This design was run with modified .lib files in place of the original ASAP7 PDK's. Gate delays, capacitances and power were changed (see the excerpt below), so these are not the results of the original ASAP7. The PDK's .lef, .gds and wire RC files are unchanged.

--- src/rtl/control_unit_pkg.sv ---
// Shared encodings for the instruction decoder: opcodes, control-field enums and the
// packed control word carried from decode to the output register.
package control_unit_pkg;

   typedef enum logic [5:0] {
      OpNop   = 6'h00,
      OpAdd   = 6'h01,
      OpSub   = 6'h02,
      OpAnd   = 6'h03,
      OpOr    = 6'h04,
      OpAddi  = 6'h05,
      OpSubi  = 6'h06,
      OpAndi  = 6'h07,
      OpOri   = 6'h08,
      OpLoad  = 6'h09,
      OpStore = 6'h0A,
      OpLi    = 6'h0B,
      OpBeq   = 6'h0C,
      OpJmp   = 6'h0D,
      OpCall  = 6'h0E,
      OpRet   = 6'h0F,
      OpPush  = 6'h10,
      OpPop   = 6'h11,
      OpHalt  = 6'h12
   } opcode_e;

   typedef enum logic [1:0] {
      PcInc    = 2'b00,
      PcBranch = 2'b01,
      PcJump   = 2'b10,
      PcStack  = 2'b11
   } pc_sel_e;

   typedef enum logic [1:0] {
      AluAdd = 2'b00,
      AluSub = 2'b01,
      AluAnd = 2'b10,
      AluOr  = 2'b11
   } alu_op_e;

   typedef enum logic [1:0] {
      SrcReg  = 2'b00,
      SrcSext = 2'b01,
      SrcZext = 2'b10,
      SrcZero = 2'b11
   } alu_src_e;

   typedef enum logic [1:0] {
      WbAlu   = 2'b00,
      WbMem   = 2'b01,
      WbImm   = 2'b10,
      WbStack = 2'b11
   } wb_sel_e;

   typedef struct packed {
      logic     stack_control;
      logic     pc_inc;
      pc_sel_e  pc_sel;
      logic     gr_we;
      logic     stack_we;
      logic     wdata_rt;
      alu_src_e alu_src2;
      alu_op_e  alu_op;
      logic     branch;
      logic     mem_we;
      wb_sel_e  wb_sel;
   } ctrl_word_t;

   localparam ctrl_word_t CTRL_RESET = '{
      stack_control: 1'b0,
      pc_inc:        1'b0,
      pc_sel:        PcInc,
      gr_we:         1'b0,
      stack_we:      1'b0,
      wdata_rt:      1'b0,
      alu_src2:      SrcReg,
      alu_op:        AluAdd,
      branch:        1'b0,
      mem_we:        1'b0,
      wb_sel:        WbAlu
   };

   localparam ctrl_word_t CTRL_NOP = '{
      stack_control: 1'b0,
      pc_inc:        1'b1,
      pc_sel:        PcInc,
      gr_we:         1'b0,
      stack_we:      1'b0,
      wdata_rt:      1'b0,
      alu_src2:      SrcReg,
      alu_op:        AluAdd,
      branch:        1'b0,
      mem_we:        1'b0,
      wb_sel:        WbAlu
   };

   // Register-file write through the ALU with the given operand source and operation.
   function automatic ctrl_word_t alu_word(alu_src_e src, alu_op_e op);
      ctrl_word_t w;
      w          = CTRL_NOP;
      w.gr_we    = 1'b1;
      w.alu_src2 = src;
      w.alu_op   = op;
      return w;
   endfunction

endpackage

--- src/rtl/control_decode.sv ---
// Pure combinational opcode decoder producing one control word per opcode.
module control_decode
   import control_unit_pkg::*;
(
   input  logic [5:0] opcode_i,
   output ctrl_word_t ctrl_o
);

   always_comb begin
      ctrl_o = CTRL_NOP;
      // Undefined or unknown opcodes fall to the default and never raise a write enable.
      unique case (opcode_i)
         OpNop:   ctrl_o = CTRL_NOP;
         OpAdd:   ctrl_o = alu_word(SrcReg, AluAdd);
         OpSub:   ctrl_o = alu_word(SrcReg, AluSub);
         OpAnd:   ctrl_o = alu_word(SrcReg, AluAnd);
         OpOr:    ctrl_o = alu_word(SrcReg, AluOr);
         OpAddi:  ctrl_o = alu_word(SrcSext, AluAdd);
         OpSubi:  ctrl_o = alu_word(SrcSext, AluSub);
         OpAndi:  ctrl_o = alu_word(SrcZext, AluAnd);
         OpOri:   ctrl_o = alu_word(SrcZext, AluOr);
         OpLoad: begin
            ctrl_o        = alu_word(SrcSext, AluAdd);
            ctrl_o.wb_sel = WbMem;
         end
         OpStore: begin
            ctrl_o.mem_we   = 1'b1;
            ctrl_o.wdata_rt = 1'b1;
            ctrl_o.alu_src2 = SrcSext;
            ctrl_o.alu_op   = AluAdd;
         end
         OpLi: begin
            ctrl_o.gr_we  = 1'b1;
            ctrl_o.wb_sel = WbImm;
         end
         OpBeq: begin
            ctrl_o.branch   = 1'b1;
            ctrl_o.pc_sel   = PcBranch;
            ctrl_o.alu_src2 = SrcReg;
            ctrl_o.alu_op   = AluSub;
         end
         OpJmp: ctrl_o.pc_sel = PcJump;
         OpCall: begin
            // Return address (PC+1) goes onto the stack.
            ctrl_o.pc_sel        = PcJump;
            ctrl_o.stack_control = 1'b1;
            ctrl_o.stack_we      = 1'b1;
            ctrl_o.wdata_rt      = 1'b0;
         end
         OpRet: begin
            ctrl_o.pc_sel        = PcStack;
            ctrl_o.stack_control = 1'b1;
         end
         OpPush: begin
            ctrl_o.stack_control = 1'b1;
            ctrl_o.stack_we      = 1'b1;
            ctrl_o.wdata_rt      = 1'b1;
         end
         OpPop: begin
            ctrl_o.stack_control = 1'b1;
            ctrl_o.gr_we         = 1'b1;
            ctrl_o.wb_sel        = WbStack;
         end
         OpHalt:  ctrl_o = CTRL_RESET;
         default: ctrl_o = CTRL_NOP;
      endcase
   end

endmodule

--- src/rtl/control_unit.sv ---
// Main instruction decoder: decodes the opcode and registers the control word for the
// datapath; reset clears every output, freezing the PC.
module control_unit
   import control_unit_pkg::*;
(
   input  logic       clk,
   input  logic       rst_n,
   input  logic [5:0] opcode,
   output logic       stack_control,
   output logic       pc_increment_control,
   output logic [1:0] pc_control,
   output logic       general_register_write_enable,
   output logic       stack_write_enable,
   output logic       write_data_enable,
   output logic [1:0] ALU_source_2,
   output logic [1:0] ALU_control,
   output logic       branch,
   output logic       memory_write_enable,
   output logic [1:0] general_register_result_select
);

   ctrl_word_t ctrl_d;
   ctrl_word_t ctrl_q;

   control_decode u_decode (
      .opcode_i (opcode),
      .ctrl_o   (ctrl_d)
   );

   always_ff @(posedge clk or negedge rst_n) begin
      if (!rst_n) begin
         ctrl_q <= CTRL_RESET;
      end else begin
         ctrl_q <= ctrl_d;
      end
   end

   assign stack_control                  = ctrl_q.stack_control;
   assign pc_increment_control           = ctrl_q.pc_inc;
   assign pc_control                     = ctrl_q.pc_sel;
   assign general_register_write_enable  = ctrl_q.gr_we;
   assign stack_write_enable             = ctrl_q.stack_we;
   assign write_data_enable              = ctrl_q.wdata_rt;
   assign ALU_source_2                   = ctrl_q.alu_src2;
   assign ALU_control                    = ctrl_q.alu_op;
   assign branch                         = ctrl_q.branch;
   assign memory_write_enable            = ctrl_q.mem_we;
   assign general_register_result_select = ctrl_q.wb_sel;

endmodule

--- config.mk ---
export PLATFORM = asap7
export DESIGN_NAME = control_unit
export DESIGN_NICKNAME = d
export VERILOG_FILES = /design/src/rtl/control_unit_pkg.sv /design/src/rtl/control_decode.sv /design/src/rtl/control_unit.sv
export SDC_FILE = /design/constraint.sdc
export NUM_CORES = 1
export LEC_CHECK = 0
export ABC_AREA = 1
export BC_NLDM_LIB_FILES = /design/modified/asap7sc7p5t_AO_RVT_FF_nldm_211120.lib /design/modified/asap7sc7p5t_INVBUF_RVT_FF_nldm_220122.lib /design/modified/asap7sc7p5t_OA_RVT_FF_nldm_211120.lib /design/modified/asap7sc7p5t_SIMPLE_RVT_FF_nldm_211120.lib /design/modified/asap7sc7p5t_SEQ_RVT_FF_nldm_220123.lib
export BUFFER_PORTS_ARGS = -buffer_cell BUFx2_ASAP7_75t_R
export CAP_MARGIN = 20
export CELL_PAD_IN_SITES_DETAIL_PLACEMENT = 1
export CELL_PAD_IN_SITES_GLOBAL_PLACEMENT = 1
export CORE_MARGIN = 1.5
export CORE_UTILIZATION = 30
export CORNER = BC
export DETAILED_ROUTE_END_ITERATION = 8
export PLACE_DENSITY_LB_ADDON = 0.1
export SYNTH_ARGS = -nofsm -noshare
export SYNTH_HDL_FRONTEND = slang
export SYNTH_HIERARCHICAL = 1
export SYNTH_MINIMUM_KEEP_SIZE = 0
export SYNTH_SLANG_ARGS = --single-unit
--- constraint.sdc ---
# times in ps, capacitances in fF
create_clock -name clk -period 232 [get_ports clk]
set_clock_uncertainty 5 [all_clocks]
set_input_delay 11.6 -clock clk [delete_from_list [all_inputs] [get_ports clk]]
set_output_delay 11.6 -clock clk [all_outputs]
set_load 1 [all_outputs]
--- asap7_excerpts/config.mk ---
# From asap7/config.mk (excerpt)
# The design's config.mk overrides what is set with ?=.
export DONT_USE_CELLS          = *x1p*_ASAP7* *xp*_ASAP7*
export DONT_USE_CELLS          += SDF* ICG*
export IO_PLACER_H             ?= M4
export IO_PLACER_V             ?= M5
export MIN_ROUTING_LAYER       ?= M2
export MIN_CLK_ROUTING_LAYER   ?= M4
export MAX_ROUTING_LAYER       ?= M7
--- asap7_excerpts/tech.lef ---
# From asap7/lef/asap7_tech_1x_201209.lef (excerpt)
LAYER M1
  TYPE ROUTING ;
  DIRECTION VERTICAL ;
  PITCH 0.036 ;
  WIDTH 0.018 ;
END M1
LAYER M2
  TYPE ROUTING ;
  DIRECTION HORIZONTAL ;
  WIDTH 0.018 ;
  PITCH 0.045 0.036 ;
END M2
LAYER M3
  TYPE ROUTING ;
  DIRECTION VERTICAL ;
  PITCH 0.036 ;
  WIDTH 0.018 ;
END M3
LAYER M4
  TYPE ROUTING ;
  DIRECTION HORIZONTAL ;
  PITCH 0.048 ;
  WIDTH 0.024 ;
END M4
LAYER M5
  TYPE ROUTING ;
  DIRECTION VERTICAL ;
  PITCH 0.048 ;
  WIDTH 0.024 ;
END M5
LAYER M6
  TYPE ROUTING ;
  DIRECTION HORIZONTAL ;
  PITCH 0.064 ;
  WIDTH 0.032 ;
END M6
LAYER M7
  TYPE ROUTING ;
  DIRECTION VERTICAL ;
  PITCH 0.064 ;
  WIDTH 0.032 ;
  TYPE ROUTING ;
  DIRECTION VERTICAL ;
END M7
# From asap7/lef/asap7sc7p5t_28_R_1x_220121a.lef (excerpt)
SITE asap7sc7p5t
  CLASS CORE ;
  SIZE 0.054 BY 0.270 ;
END asap7sc7p5t
--- asap7_excerpts/setRC.tcl ---
# From asap7/setRC.tcl (excerpt)
# Resistance in kohm and capacitance in fF, per um of wire. Final timing uses extracted values instead.
set_layer_rc -layer M2 -resistance 4.62311E-02 -capacitance 1.84542E-01
set_layer_rc -layer M3 -resistance 3.63251E-02 -capacitance 1.53955E-01
set_layer_rc -layer M4 -resistance 2.03083E-02 -capacitance 1.89434E-01
set_layer_rc -layer M5 -resistance 1.93005E-02 -capacitance 1.71593E-01
set_layer_rc -layer M6 -resistance 1.18619E-02 -capacitance 1.76146E-01
set_layer_rc -layer M7 -resistance 1.25311E-02 -capacitance 1.47030E-01
set_wire_rc -signal -resistance 3.23151E-02 -capacitance 1.73323E-01
set_wire_rc -clock -resistance 5.13971E-02 -capacitance 1.44549E-01
--- asap7_excerpts/modified/cells.lib ---
/* modified .lib (not the original values) */
/* An excerpt, not the whole library; the values are the modified ones that the flow read. It holds,
   for a selection of cell families, the type with the most total area after synthesis of the first
   run. Some cells of the worst setup path after synthesis of the first run are included. Some of
   that path's arcs have their delay table, with only the index points near the path's slews and
   loads. Further tables are examples, with their first few index points only. Units and nominal
   conditions, the same in each file, are given once. Everything else is left out. */
/* /design/modified/asap7sc7p5t_AO_RVT_FF_nldm_211120.lib (modified) */
library (asap7sc7p5t_AO_RVT_FF_nldm_211120) {
  delay_model : table_lookup;
  capacitive_load_unit (1,ff);
  leakage_power_unit : "1pW";
  time_unit : "1ps";
  voltage_unit : "1V";
  nom_voltage : 0.77;
  lu_table_template (delay_template_7x7_x1) {
    variable_1 : input_net_transition;
    variable_2 : total_output_net_capacitance;
  }
  cell (AO21x1_ASAP7_75t_R) {
    area : 0.08748;
    leakage_power () {
      value : 69.7128;
    }
    pin (Y) {
      direction : output;
      function : "(A1 * A2) + (B)";
      timing () {
        related_pin : "A1";
        timing_sense : positive_unate;
        timing_type : combinational;
        cell_rise (delay_template_7x7_x1) {
          index_1 ("5, 10, 20");
          index_2 ("0.72, 1.44");
          values ( \
            "9.59829, 11.369", \
            "10.2817, 12.0553", \
            "11.4133, 13.2193" \
          );
        }
      }
    }
    pin (A1) {
      direction : input;
      capacitance : 0.688209;
    }
    pin (A2) {
      direction : input;
      capacitance : 0.703932;
    }
    pin (B) {
      direction : input;
      capacitance : 0.704254;
    }
  }
}
/* /design/modified/asap7sc7p5t_INVBUF_RVT_FF_nldm_220122.lib (modified) */
library (asap7sc7p5t_INVBUF_RVT_FF_nldm_211120) {
  lu_table_template (delay_template_7x7_x1) {
    variable_1 : input_net_transition;
    variable_2 : total_output_net_capacitance;
  }
  power_lut_template (power_template_7x7_x1) {
    variable_1 : input_transition_time;
    variable_2 : total_output_net_capacitance;
  }
  cell (INVx1_ASAP7_75t_R) {
    area : 0.04374;
    pin (Y) {
      direction : output;
      function : "!A";
      timing () {
        related_pin : "A";
        timing_sense : negative_unate;
        timing_type : combinational;
        cell_fall (delay_template_7x7_x1) {
          index_1 ("10, 20, 40");
          index_2 ("0.72, 1.44");
          values ( \
            "5.14207, 6.90494", \
            "6.47402, 8.83937", \
            "8.13539, 11.3245" \
          );
        }
      }
    }
    pin (A) {
      direction : input;
      capacitance : 0.526461;
    }
  }
  cell (INVx3_ASAP7_75t_R) {
    area : 0.0729;
    leakage_power () {
      value : 74.3649;
    }
    pin (Y) {
      direction : output;
      function : "!A";
      internal_power () {
        related_pin : "A";
        rise_power (power_template_7x7_x1) {
          index_1 ("5, 10");
          index_2 ("1.44, 2.88, 5.76");
          values ( \
            "0.29056, 0.298341, 0.305896", \
            "0.283024, 0.289531, 0.296449" \
          );
        }
      }
    }
    pin (A) {
      direction : input;
      capacitance : 1.50878;
    }
  }
}
/* /design/modified/asap7sc7p5t_OA_RVT_FF_nldm_211120.lib (modified) */
library (asap7sc7p5t_OA_RVT_FF_nldm_211120) {
  lu_table_template (delay_template_7x7_x1) {
    variable_1 : input_net_transition;
    variable_2 : total_output_net_capacitance;
  }
  cell (OA22x2_ASAP7_75t_R) {
    area : 0.1458;
    leakage_power () {
      value : 129.851;
    }
    pin (Y) {
      direction : output;
      function : "(A1 * B1) + (A1 * B2) + (A2 * B1) + (A2 * B2)";
      timing () {
        related_pin : "A1";
        timing_sense : positive_unate;
        timing_type : combinational;
        cell_rise (delay_template_7x7_x1) {
          index_1 ("5, 10, 20");
          index_2 ("1.44, 2.88");
          values ( \
            "11.5707, 13.3168", \
            "12.4907, 14.2562", \
            "14.5988, 16.3425" \
          );
        }
      }
    }
    pin (A1) {
      direction : input;
      capacitance : 0.69022;
    }
    pin (A2) {
      direction : input;
      capacitance : 0.734038;
    }
    pin (B1) {
      direction : input;
      capacitance : 0.636419;
    }
    pin (B2) {
      direction : input;
      capacitance : 0.698573;
    }
  }
}
/* /design/modified/asap7sc7p5t_SIMPLE_RVT_FF_nldm_211120.lib (modified) */
library (asap7sc7p5t_SIMPLE_RVT_FF_nldm_250407) {
  lu_table_template (delay_template_7x7) {
    variable_1 : input_net_transition;
    variable_2 : total_output_net_capacitance;
  }
  power_lut_template (power_template_7x7) {
    variable_1 : input_transition_time;
    variable_2 : total_output_net_capacitance;
  }
  cell (AND3x1_ASAP7_75t_R) {
    area : 0.08748;
    cell_leakage_power : 53.5203;
    leakage_power () {
      value : 53.5203;
    }
    pin (Y) {
      direction : output;
      function : "(A * B * C)";
      timing () {
        related_pin : "A";
        timing_sense : positive_unate;
        timing_type : combinational;
        cell_rise (delay_template_7x7) {
          index_1 ("5, 10, 20");
          index_2 ("0.72, 1.44");
          values ( \
            "18.4396, 21.4365", \
            "19.9096, 22.8898", \
            "22.8236, 25.8195" \
          );
        }
      }
    }
    pin (A) {
      direction : input;
      capacitance : 0.705588;
    }
    pin (B) {
      direction : input;
      capacitance : 0.661443;
    }
    pin (C) {
      direction : input;
      capacitance : 0.69705;
    }
  }
  cell (NAND2x2_ASAP7_75t_R) {
    area : 0.1458;
    cell_leakage_power : 96.391;
    leakage_power () {
      value : 96.391;
    }
    pin (Y) {
      direction : output;
      function : "(!A) + (!B)";
      timing () {
        related_pin : "A";
        timing_sense : negative_unate;
        timing_type : combinational;
        cell_rise (delay_template_7x7) {
          index_1 ("10, 20");
          index_2 ("1.44, 2.88, 5.76");
          values ( \
            "10.0965, 12.2888, 16.5455", \
            "13.2032, 15.8273, 20.2683" \
          );
        }
      }
    }
    pin (A) {
      direction : input;
      capacitance : 1.70026;
    }
    pin (B) {
      direction : input;
      capacitance : 1.79963;
    }
  }
  cell (NOR2x1_ASAP7_75t_R) {
    area : 0.08748;
    cell_leakage_power : 26.6063;
    leakage_power () {
      value : 26.6063;
    }
    pin (Y) {
      direction : output;
      function : "(!A * !B)";
      timing () {
        related_pin : "B";
        timing_sense : negative_unate;
        timing_type : combinational;
        cell_rise (delay_template_7x7) {
          index_1 ("5, 10, 20");
          index_2 ("0.72, 1.44");
          values ( \
            "5.79385, 7.69732", \
            "7.13023, 9.1472", \
            "8.84519, 11.5454" \
          );
        }
      }
      internal_power () {
        related_pin : "B";
        rise_power (power_template_7x7) {
          index_1 ("5, 10");
          index_2 ("0.72, 1.44");
          values ( \
            "0.629399, 0.643945", \
            "0.613227, 0.62529" \
          );
        }
      }
    }
    pin (A) {
      direction : input;
      capacitance : 0.827974;
    }
    pin (B) {
      direction : input;
      capacitance : 0.839184;
    }
  }
  cell (NOR2x2_ASAP7_75t_R) {
    area : 0.1458;
    pin (Y) {
      direction : output;
      function : "(!A * !B)";
      timing () {
        related_pin : "A";
        timing_sense : negative_unate;
        timing_type : combinational;
        cell_rise (delay_template_7x7) {
          index_1 ("5, 10, 20");
          index_2 ("2.88, 5.76, 11.52");
          values ( \
            "8.49516, 12.1472, 19.3713", \
            "9.726, 13.4003, 20.6473", \
            "11.611, 15.6887, 23.004" \
          );
        }
      }
    }
    pin (A) {
      direction : input;
      capacitance : 1.60232;
    }
    pin (B) {
      direction : input;
      capacitance : 1.6922;
    }
  }
  cell (OR2x2_ASAP7_75t_R) {
    area : 0.08748;
    cell_leakage_power : 117.479;
    leakage_power () {
      value : 117.479;
    }
    pin (Y) {
      direction : output;
      function : "(A) + (B)";
      timing () {
        related_pin : "A";
        timing_sense : positive_unate;
        timing_type : combinational;
        cell_fall (delay_template_7x7) {
          index_1 ("5, 10, 20");
          index_2 ("1.44, 2.88");
          values ( \
            "14.1272, 16.2157", \
            "15.1352, 17.222", \
            "17.0348, 19.1225" \
          );
        }
      }
    }
    pin (A) {
      direction : input;
      capacitance : 0.459295;
    }
    pin (B) {
      direction : input;
      capacitance : 0.457634;
    }
  }
  cell (TIEHIx1_ASAP7_75t_R) {
    area : 0.04374;
    cell_leakage_power : 0.553501;
    leakage_power () {
      value : 0.553501;
    }
    pin (H) {
      direction : output;
      function : "1";
    }
  }
}
/* /design/modified/asap7sc7p5t_SEQ_RVT_FF_nldm_220123.lib (modified) */
library (asap7sc7p5t_SEQ_RVT_FF_nldm_220123) {
  lu_table_template (delay_template_7x7) {
    variable_1 : input_net_transition;
    variable_2 : total_output_net_capacitance;
  }
  power_lut_template (passive_power_template_7x1) {
    variable_1 : input_transition_time;
  }
  cell (DFFASRHQNx1_ASAP7_75t_R) {
    area : 0.37908;
    leakage_power () {
      value : 133.47;
    }
    pin (QN) {
      direction : output;
      function : "IQN";
      timing () {
        related_pin : "CLK";
        timing_sense : non_unate;
        timing_type : rising_edge;
        cell_rise (delay_template_7x7) {
          index_1 ("5, 10, 20");
          index_2 ("0.72, 1.44");
          values ( \
            "33.6189, 36.833", \
            "34.9977, 38.2209", \
            "37.4618, 40.6854" \
          );
        }
      }
    }
    pin (CLK) {
      direction : input;
      capacitance : 0.513215;
      internal_power () {
        when : "(!D * !RESETN * !SETN * !QN)";
        rise_power (passive_power_template_7x1) {
          index_1 ("5, 10, 20");
          values ( \
            "0.34119, 0.336253, 0.331471" \
          );
        }
      }
    }
    pin (D) {
      direction : input;
      capacitance : 0.635898;
    }
    pin (RESETN) {
      direction : input;
      capacitance : 0.818967;
    }
    pin (SETN) {
      direction : input;
      capacitance : 1.18775;
    }
    ff (IQN,IQNN) {
      clear : "!SETN";
      clocked_on : "CLK";
      next_state : "!D";
      preset : "!RESETN";
    }
  }
}
(results with the modified .lib)
* Cells and area after synthesis of the first run, for the excerpt's cell types
** Cells by type
- DFFASRHQNx1 :: count 15, area 5.686 um^2
- NOR2x1 :: count 13, area 1.137 um^2
- INVx3 :: count 15, area 1.094 um^2
- NAND2x2 :: count 5, area 0.729 um^2
- NOR2x2 :: count 5, area 0.729 um^2
- INVx1 :: count 10, area 0.437 um^2
- OA22x2 :: count 3, area 0.437 um^2
- AO21x1 :: count 4, area 0.350 um^2
- AND3x1 :: count 1, area 0.087 um^2
- OR2x2 :: count 1, area 0.087 um^2
- TIEHIx1 :: count 1, area 0.044 um^2
- other types (6) :: count 18, area 1.691 um^2
- all cells :: count 91, area 12.510 um^2

* Cell delays on the worst setup path before layout of the first run
No wires, ideal clock.
** Launch
- Kind :: input to register
- Input arrival :: 11.6 ps
** Arc by arc
- NOR2x2 :: pins A to Y, edge in and out fall to rise, input transition 0.0 ps, fanout 6, load 6.37 fF, arc delay 11.7 ps
- INVx1 :: pins A to Y, edge in and out rise to fall, input transition 21.0 ps, fanout 2, load 1.29 fF, arc delay 8.5 ps
- OR2x2 :: pins A to Y, edge in and out fall to fall, input transition 10.1 ps, fanout 3, load 2.74 fF, arc delay 17.0 ps
- NOR2x1 :: pins B to Y, edge in and out fall to rise, input transition 9.6 ps, fanout 1, load 0.84 fF, arc delay 7.4 ps
- NOR2x1 :: pins B to Y, edge in and out rise to fall, input transition 9.2 ps, fanout 1, load 1.65 fF, arc delay 9.1 ps
- NAND2x2 :: pins A to Y, edge in and out fall to rise, input transition 12.6 ps, fanout 1, load 0.64 fF, arc delay 9.6 ps
** End of the path
- Data arrival time :: 74.8 ps
- Data required time :: 213.4 ps
- Slack :: 138.7 ps

(results with the modified .lib)
==> impl_metrics.yaml, run 1 <==
sta:
  setup_viol_count_final: 0
  timing.final.max_slew_violations: 0
  period_share: 0.4564
  maxSlewHeadroom: 0.8536
  postLayoutSetupSlackWorst_ps: 126.1
  report.final.hold_viol_count: 0
  period_minus_slack_ps: 105.9
  tightestPinTransition_ps: 46.86
  aggregate_negative_setup_slack_ps: 0
  unrepaired_setup_endpoints_after_global_routing: "no"
  timing.fmax_ghz: 9.445
placed_design:
  placement.setup.worst_slack_ps: 116.7
  place.port_buffers: 22
  hpwl_um: 193.2
  routabilityCongestion: 0.4579
floorplanning:
  boundaryPins: 23
  floorplan.rows: 23
  dieHeight_um: 9.457
  floorplan.die.width_um: 9.457
  floorplan.die_area_sq_um: 89.43
  core_area_sq_um: 39.91
  initial_core_util: 0.3135
global_route:
  grt_pass1_wl_um: 377
  grt_overflow: 0
  number_of_global_route_vias_before_repair: 822
  globalRouteTotalUtil: 0.03384
  grt_start_max_net_pins: 16
synthesis:
  ys.warnings.count: 33
  synth_area_per_cell_sq_um: 0.1375
  synth_seq_cells: 15
  synth-seq-area-share: 0.4545
  synthCells: 91
  synth_cell_type_count: 17
  post_synthesis_instance_area_sq_um: 12.51
clock_network:
  tritoncts_clock_tree: "done"
  cts-buffers-inserted: 3
  cts_hold_repair.buffers: 6
  worst_setup_hold_path_clk_slew_ps: 19
  tritoncts_num_sinks: 15
  clockBufferDepth: 2
  htreeDepth: 1
  cts-root-buf: "BUFx2"
  cts.repair.resized: 0
  cts.repair_timing.setup_buffer_count: 0
worst_setup_path:
  criticalPathCategory: "reg2out"
  critical-path-max-stage-delay_ps: 41
  worst-path-buf-inv: 2
  worstSetupStartpointType: "flip-flop"
  worst_path_max_delay_cell: "DFFASRHQNx1"
  worstPathRequired_ps: 215
  critical_path_peak_fanout: 1
  crit_chain: "INVx3, BUFx2"
  cp.depth: 2
  timing.critical_path.to_type: "output pin"
  cp_top_family: "flip-flops"
  crit_arrival_ps: 89
  crit_path_start: "ALU_source_2[0]"
  endpoint: "ALU_source_2[0]"
min_path:
  hp-class: "in2async"
detailed_routing:
  post-route-drc-count: 0
  remaining_antenna_violation_count_after_routing: 0
  routed_wire_length_per_instance_um: 1.213
  drt-total-wl_um: 222
  drt_pass1_iterations: 2
  via_per_inst: 4.486
  detail_route.iter0.violations: 7
  dr_total_vias: 821
final_layout:
  nNetsFinal: 146
  antenna-diode-count: 0
  syn2layout_area_growth_pct: 34.03
  layout-drive-gt1-share: 0.4745
power_and_ir_drop:
  internal_power_w: 0.00008790
  switching_share: 0.3796
  power.density_nw_per_um2: 8450
  power.combinational.fraction: 0.230
  power_switching_w: 0.00005378
  cellLeakagePower_nw: 5.611
  maximum_vdd_drop_mv: 2.317
  pwr-share-clk: 0.317
  power.sequential.fraction: 0.452
run:
  cap_viol_max_count: 0
status:
  outcome: "complete, no violations"
-- sequential cells by signal, indices dropped and copies added (netlist names) --
register,cells
memory_write_enable,1
pc_control,2
stack_control,1
ALU_control,2
ALU_source_2,2
general_register_write_enable,1
write_data_enable,1
branch,1
stack_write_enable,1
general_register_result_select,2
pc_increment_control,1
-- how the worst min path moves through the flow --
| stage | from | end | slack (ps) | depth (start not counted) |
|---|---|---|---|---|
| after global placement | rst_n | general_register_result_select[0] | 13 | 1 |
| after global routing | rst_n | general_register_result_select[0] | 2 | 3 |
| after floorplan | rst_n | ALU_control[0] | -9 | 0 |
| after detailed placement | rst_n | general_register_result_select[0] | 14 | 1 |
| final | rst_n | pc_increment_control | 2 | 3 |
| after CTS | opcode[2] | general_register_result_select[1] | 1 | 4 |
-- power by group through the flow --
stage / sequential, W / clock, W / combinational (W)
after floorplan: 0.0000658 / 0 / 0.0000207
after global placement: 0.0000659 / 0 / 0.0000310
after detailed placement: 0.0000659 / 0 / 0.0000313
after CTS: 0.0000641 / 0.0000468 / 0.0000331
after global routing: 0.0000641 / 0.0000493 / 0.0000348
final: 0.0000641 / 0.0000450 / 0.0000326
-- routing by layer --
layer,up-vias,GRT usage,wire length (um)
M1,337,-,-
M2,439,0.06922,84
M3,32,0.06279,107
M4,13,0.01332,18
M5,0,0.02143,12
M6,0,0,0
M7,-,0,0
-- stage by stage --
stage | instances | utilization | power [W] | hold slack (ps) | area, sq um
after floorplan | 105 | - | 0.00008658 | -8.782 | 13.12
after global placement | 173 | 0.4026 | 0.00009682 | 13.05 | 16.07
after detailed placement | 173 | 0.4026 | 0.00009721 | 13.60 | 16.07
after CTS | 183 | 0.4202 | 0.0001440 | 1.498 | 16.77
after global routing | 183 | 0.4202 | 0.0001483 | 1.654 | 16.77
final | 183 | 0.4202 | 0.0001417 | 2.200 | 16.77
-- cells in the final DEF (no fill, tap or decap) --
cell type    count
BUFx2           31
DFFASRHQNx1     15
TIEHIx1         15
INVx3           15
NOR2x1          13
INVx1           11
NAND2x1          7
NOR2x2           5
NAND2x2          5
INVx2            4
AO21x1           4
OA22x2           3
AOI21x1          3
OAI22x1          2
INVx4            1
OR2x2            1
OAI21x1          1
AND3x1           1
-- final cells by class --
type                    instances  area (sq um)
clock buffers                   3        0.2187
clock inverters                 1       0.04374
fillers                       280         23.14
inverters                      30         1.852
multi-input cells              45         4.928
flip-flops and latches         15         5.686
well taps                      46         1.341
tie cells                      15        0.6561
repair buffers                 28         2.041
-- cells by family after synthesis --
logic type,after synthesis,share of synthesized area
other,1,0.003497
and+or+nand+nor,32,0.2704
DFF,15,0.4545
AOI/OAI and AO/OA,13,0.1235
buffers and inverters,30,0.1480
-- cell usage after synthesis --
cell type,count,area (sq um)
OAI22x1,2,0.2916
NOR2x2,5,0.7290
OR2x2,1,0.08748
NAND2x2,5,0.7290
DFFASRHQNx1,15,5.686
AND3x1,1,0.08748
OA22x2,3,0.4374
OAI21x1,1,0.1166
NAND2x1,7,0.6124
INVx1,10,0.4374
AO21x1,4,0.3499
AOI21x1,3,0.3499
INVx3,15,1.094
INVx2,4,0.2333
TIEHIx1,1,0.04374
INVx4,1,0.08748
NOR2x1,13,1.137
No activity file was read; power rests on OpenSTA's default activity.
==> inputs of run 2 (changes only) <==
clock period = 95 ps   (was 232 ps; I/O delays follow)
(results with the modified .lib)
==> impl_metrics.yaml, run 2 (same netlist as run 1, synthesis figures left out) <==
power_and_ir_drop:
  power_switching_w: 0.0001358
  power.density_nw_per_um2: 19530
  switching_share: 0.3729
  pwr-share-clk: 0.301
  power.sequential.fraction: 0.430
  power.combinational.fraction: 0.269
  internal_power_w: 0.0002283
  cellLeakagePower_nw: 6.926
  maximum_vdd_drop_mv: 4.831
sta:
  period_minus_slack_ps: 97.96
  timing.final.max_slew_violations: 0
  tightestPinTransition_ps: 46.90
  aggregate_negative_setup_slack_ps: -31.70
  setup_viol_count_final: 15
  report.final.hold_viol_count: 0
  postLayoutSetupSlackWorst_ps: -2.957
  maxSlewHeadroom: 0.8534
  unrepaired_setup_endpoints_after_global_routing: "yes"
  timing.fmax_ghz: 10.21
  period_share: 1.031
global_route:
  grt_overflow: 0
  globalRouteTotalUtil: 0.03441
  grt_pass1_wl_um: 387
  number_of_global_route_vias_before_repair: 901
  grt_start_max_net_pins: 16
floorplanning:
  initial_core_util: 0.3135
  boundaryPins: 23
  floorplan.die.width_um: 9.457
  dieHeight_um: 9.457
  floorplan.die_area_sq_um: 89.43
  core_area_sq_um: 39.91
  floorplan.rows: 23
final_layout:
  post_layout_util: 0.4673
  layout-drive-gt1-share: 0.5414
  commonest_non_fill_non_tap_cell_in_the_layout: "BUFx3"
  layout.area.seq_sq_um: 5.686
  nNetsFinal: 166
  area_occupied_by_multi_input_gates_sq_um: 4.928
  antenna-diode-count: 0
  layout.cells.most_common_list: "BUFx3 (29), BUFx2 (22), DFFASRHQNx1 (15), TIEHIx1 (15), INVx3 (15)"
  nFillCells: 281
  final_cells: 203
  syn2layout_area_growth_pct: 49.06
detailed_routing:
  routed_length_on_m4_um: 13
  sum_of_m3_wire_segment_lengths_after_detailed_routing_um: 112
  routed_wire_length_per_instance_um: 1.123
  post-route-drc-count: 0
  drt-total-wl_um: 228
  detail_route.iter0.violations: 11
  drt_pass1_iterations: 2
  detail_route.wirelength.m2_um: 91
  remaining_antenna_violation_count_after_routing: 0
  via_per_inst: 4.271
  dr_total_vias: 867
clock_network:
  cts.repair_timing.setup_buffer_count: 0
  cts-root-buf: "BUFx2"
  tritoncts_num_sinks: 15
  worst_setup_hold_path_clk_slew_ps: 18
  tritoncts_clock_tree: "done"
  cts-buffers-inserted: 3
  htreeDepth: 1
  clockBufferDepth: 2
placed_design:
  hpwl_um: 203.5
  numPlacedInstances: 187
  place.port_buffers: 22
  routabilityCongestion: 0.4573
worst_setup_path:
  crit_chain: "INVx3, BUFx3"
  worstPathRequired_ps: 85
  crit_arrival_ps: 88
  timing.critical_path.to_type: "output pin"
  worst_path_max_delay_cell: "DFFASRHQNx1"
  critical_path_peak_fanout: 1
  critical-path-max-stage-delay_ps: 41
  criticalPathCategory: "reg2out"
  worstSetupStartpointType: "flip-flop"
run:
  cap_viol_max_count: 0
status:
  failing_checks: "negative setup slack"
  outcome: "finished with violations"
min_path:
  hp-class: "in2reg"
[run 2: critical path: cells and delay by family (launching register included)]
family                 cells  cell delay (ps)
DFF                        1               41
buffers and inverters      2               17
[run 2: power by group through the flow]
stage                     Clock [W]  Combinational (W)  Sequential (W)
after floorplan                   0          0.0000507        0.000161
after global placement            0          0.0000882        0.000161
after detailed placement          0          0.0000892        0.000161
after CTS                  0.000115          0.0000996        0.000156
after global routing       0.000122           0.000104        0.000156
final                      0.000109          0.0000981        0.000157
[run 2: path summary, 6_finish.rpt]
| check | from | end | slack [ps] | cells past startpoint |
|---|---|---|---|---|
| min in group asynchronous | rst_n | pc_increment_control | 7 | 4 |
| max in group asynchronous | rst_n | ALU_control[1] | 67 | 4 |
| worst max-delay path | ALU_source_2[1] | ALU_source_2[1] | -3 | 2 |
| worst min-delay path | opcode[0] | ALU_control[0] | 3 | 4 |
[run 2: routing by layer]
metal	part of all wire	global-route usage	vias up
M1	-	-	377
M2	0.40	0.06517	453
M3	0.49	0.07231	27
M4	0.057	0.01102	10
M5	0.044	0.01905	0
M6	0	0	0
M7	0	0	-
[run 2: metrics by stage]
step | worst slack, ps | cell area (sq um) | total power (W) | hold slack [ps]
CTS | -4.795 | 18.65 | 0.0003714 | 2.206
global route | -7.458 | 18.65 | 0.0003821 | 1.741
detailed placement | -10.20 | 17.29 | 0.0002502 | 6.487
finish | -2.957 | 18.65 | 0.0003641 | 2.747
floorplan | 8.514 | 13.12 | 0.0002114 | -15.63
global placement | -8.568 | 17.29 | 0.0002490 | 6.086
[run 2: cell type report]
class,count,share of cell area
Clock buffer,3,0.01173
Clock inverter,1,0.002346
Inverter,30,0.09930
Multi-Input combinational cell,45,0.2643
Sequential cell,15,0.3049
Tap cell,46,0.07193
Tie cell,15,0.03518
Timing Repair Buffer,48,0.2103
[run 2: what timing repair did]
| action | in CTS | in global routing |
|---|---|---|
| gates resized for setup | 15 | 0 |
| hold buffers | 12 | 0 |
| endpoints found under the setup margin | 15 | 15 |
| hold endpoints to repair | 22 | 0 |
==> inputs of run 3 (changes only) <==
RECOVER_POWER = 100   (was unset)
(results with the modified .lib)
==> impl_metrics.yaml, run 3 (same netlist as run 1, synthesis figures left out) <==
status:
  failing_checks: "negative setup slack"
  outcome: "finished with violations"
worst_setup_path:
  criticalPathCategory: "reg2out"
  worstSetupStartpointType: "flip-flop"
  crit_arrival_ps: 88
  timing.critical_path.to_type: "output pin"
  critical_path_peak_fanout: 1
  crit_path_start: "ALU_source_2[1]"
  worstPathRequired_ps: 85
min_path:
  hp-class: "in2reg"
  hold_start: "opcode[0]"
final_layout:
  nNetsFinal: 166
  nFillCells: 284
  final_design_area_no_fill_sq_um: 18.46
  antenna-diode-count: 0
  layout-drive-gt1-share: 0.5159
  commonest_non_fill_non_tap_cell_in_the_layout: "BUFx3"
  syn2layout_area_growth_pct: 47.55
  layout.cells.most_common_list: "BUFx3 (28), BUFx2 (23), DFFASRHQNx1 (15), TIEHIx1 (15), INVx3 (15)"
  post_layout_util: 0.4626
placed_design:
  place.port_buffers: 22
  routabilityCongestion: 0.4573
  hpwl_um: 203.5
  place_area_sq_um: 17.29
detailed_routing:
  drt_pass1_iterations: 2
  via_per_inst: 4.251
  post-route-drc-count: 0
  detail_route.iter0.violations: 11
  dr_total_vias: 863
  remaining_antenna_violation_count_after_routing: 0
  routed_wire_length_per_instance_um: 1.128
  drt-total-wl_um: 229
sta:
  timing.fmax_ghz: 10.21
  timing.final.max_slew_violations: 0
  tightestPinTransition_ps: 47.05
  maxSlewHeadroom: 0.8530
  unrepaired_setup_endpoints_after_global_routing: "yes"
  period_share: 1.031
  postLayoutSetupSlackWorst_ps: -2.957
  report.final.hold_viol_count: 0
  period_minus_slack_ps: 97.96
  setup_viol_count_final: 15
power_and_ir_drop:
  maximum_vdd_drop_mv: 4.821
  power.density_nw_per_um2: 19610
  cellLeakagePower_nw: 6.732
clock_network:
  tritoncts_num_sinks: 15
  cts-root-buf: "BUFx2"
  htreeDepth: 1
  clockBufferDepth: 2
  cts-buffers-inserted: 3
  tritoncts_clock_tree: "done"
  worst_setup_hold_path_clk_slew_ps: 18
run:
  cap_viol_max_count: 0
global_route:
  grt_overflow: 0
  globalRouteTotalUtil: 0.03441
  grt_pass1_wl_um: 387
  number_of_global_route_vias_before_repair: 901
  grt_start_max_net_pins: 16
floorplanning:
  boundaryPins: 23
  floorplan.rows: 23
  initial_core_util: 0.3135
  floorplan.die.width_um: 9.457
  dieHeight_um: 9.457
  floorplan.die_area_sq_um: 89.43
  core_area_sq_um: 39.91
==> run 3: cell type report <==
| class | instances | area [sq um] | area share |
|---|---|---|---|
| Tie cell | 15 | 0.6561 | 0.03554 |
| Clock buffer | 3 | 0.2187 | 0.01185 |
| Timing Repair Buffer | 48 | 3.907 | 0.2117 |
| Tap cell | 46 | 1.341 | 0.07267 |
| Multi-Input combinational cell | 45 | 4.811 | 0.2607 |
| Clock inverter | 1 | 0.04374 | 0.002370 |
| Sequential cell | 15 | 5.686 | 0.3081 |
| Inverter | 30 | 1.793 | 0.09716 |
==> run 3: worst max-delay path: stages, from the launching register on <==
cell and delay [ps]:
DFFASRHQNx1 41, INVx3 5, BUFx3 11
==> run 3: per-stage QoR <==
| stage | cells | hold slack, ps | TNS (ps) | setup slack, ps | power, W |
|---|---|---|---|---|---|
| after floorplan | 105 | -15.63 | 0 | 8.514 | 0.0002114 |
| after global placement | 187 | 6.086 | -37.96 | -8.568 | 0.0002490 |
| after detailed placement | 187 | 6.487 | -44.88 | -10.20 | 0.0002502 |
| after CTS | 203 | 2.206 | -55.20 | -4.795 | 0.0003714 |
| after global routing | 203 | 1.743 | -90.97 | -7.458 | 0.0003798 |
| final | 203 | 2.674 | -31.92 | -2.957 | 0.0003619 |
==> run 3: path summary, 6_finish.rpt <==
| check | endpoint | slack (ps) | cells past startpoint |
|---|---|---|---|
| min in group asynchronous | pc_increment_control | 7 | 4 |
| max in group asynchronous | ALU_control[1] | 67 | 4 |
| max | ALU_source_2[1] | -3 | 2 |
| min | ALU_control[0] | 3 | 4 |
==> run 3: layer usage <==
layer  up-vias  GRT usage  wire length (um)
M1         377          -                 -
M2         447    0.06517                92
M3          29    0.07231               112
M4          10    0.01102                13
M5           0    0.01905                10
M6           0          0                 0
M7           -          0                 0
==> run 3: power breakdown <==
part	internal (W)	switching, W
sequential	0.000153	0.00000377
clock	0.0000348	0.0000748
combinational	0.0000401	0.0000557
total	0.000228	0.000134
==> run 3: repair_timing <==
item,4_1_cts,5_1_grt
hold buffers,12,0
endpoints found under the hold margin,22,0
gates resized for setup,15,0
setup buffers,0,0
setup endpoints to repair,15,15
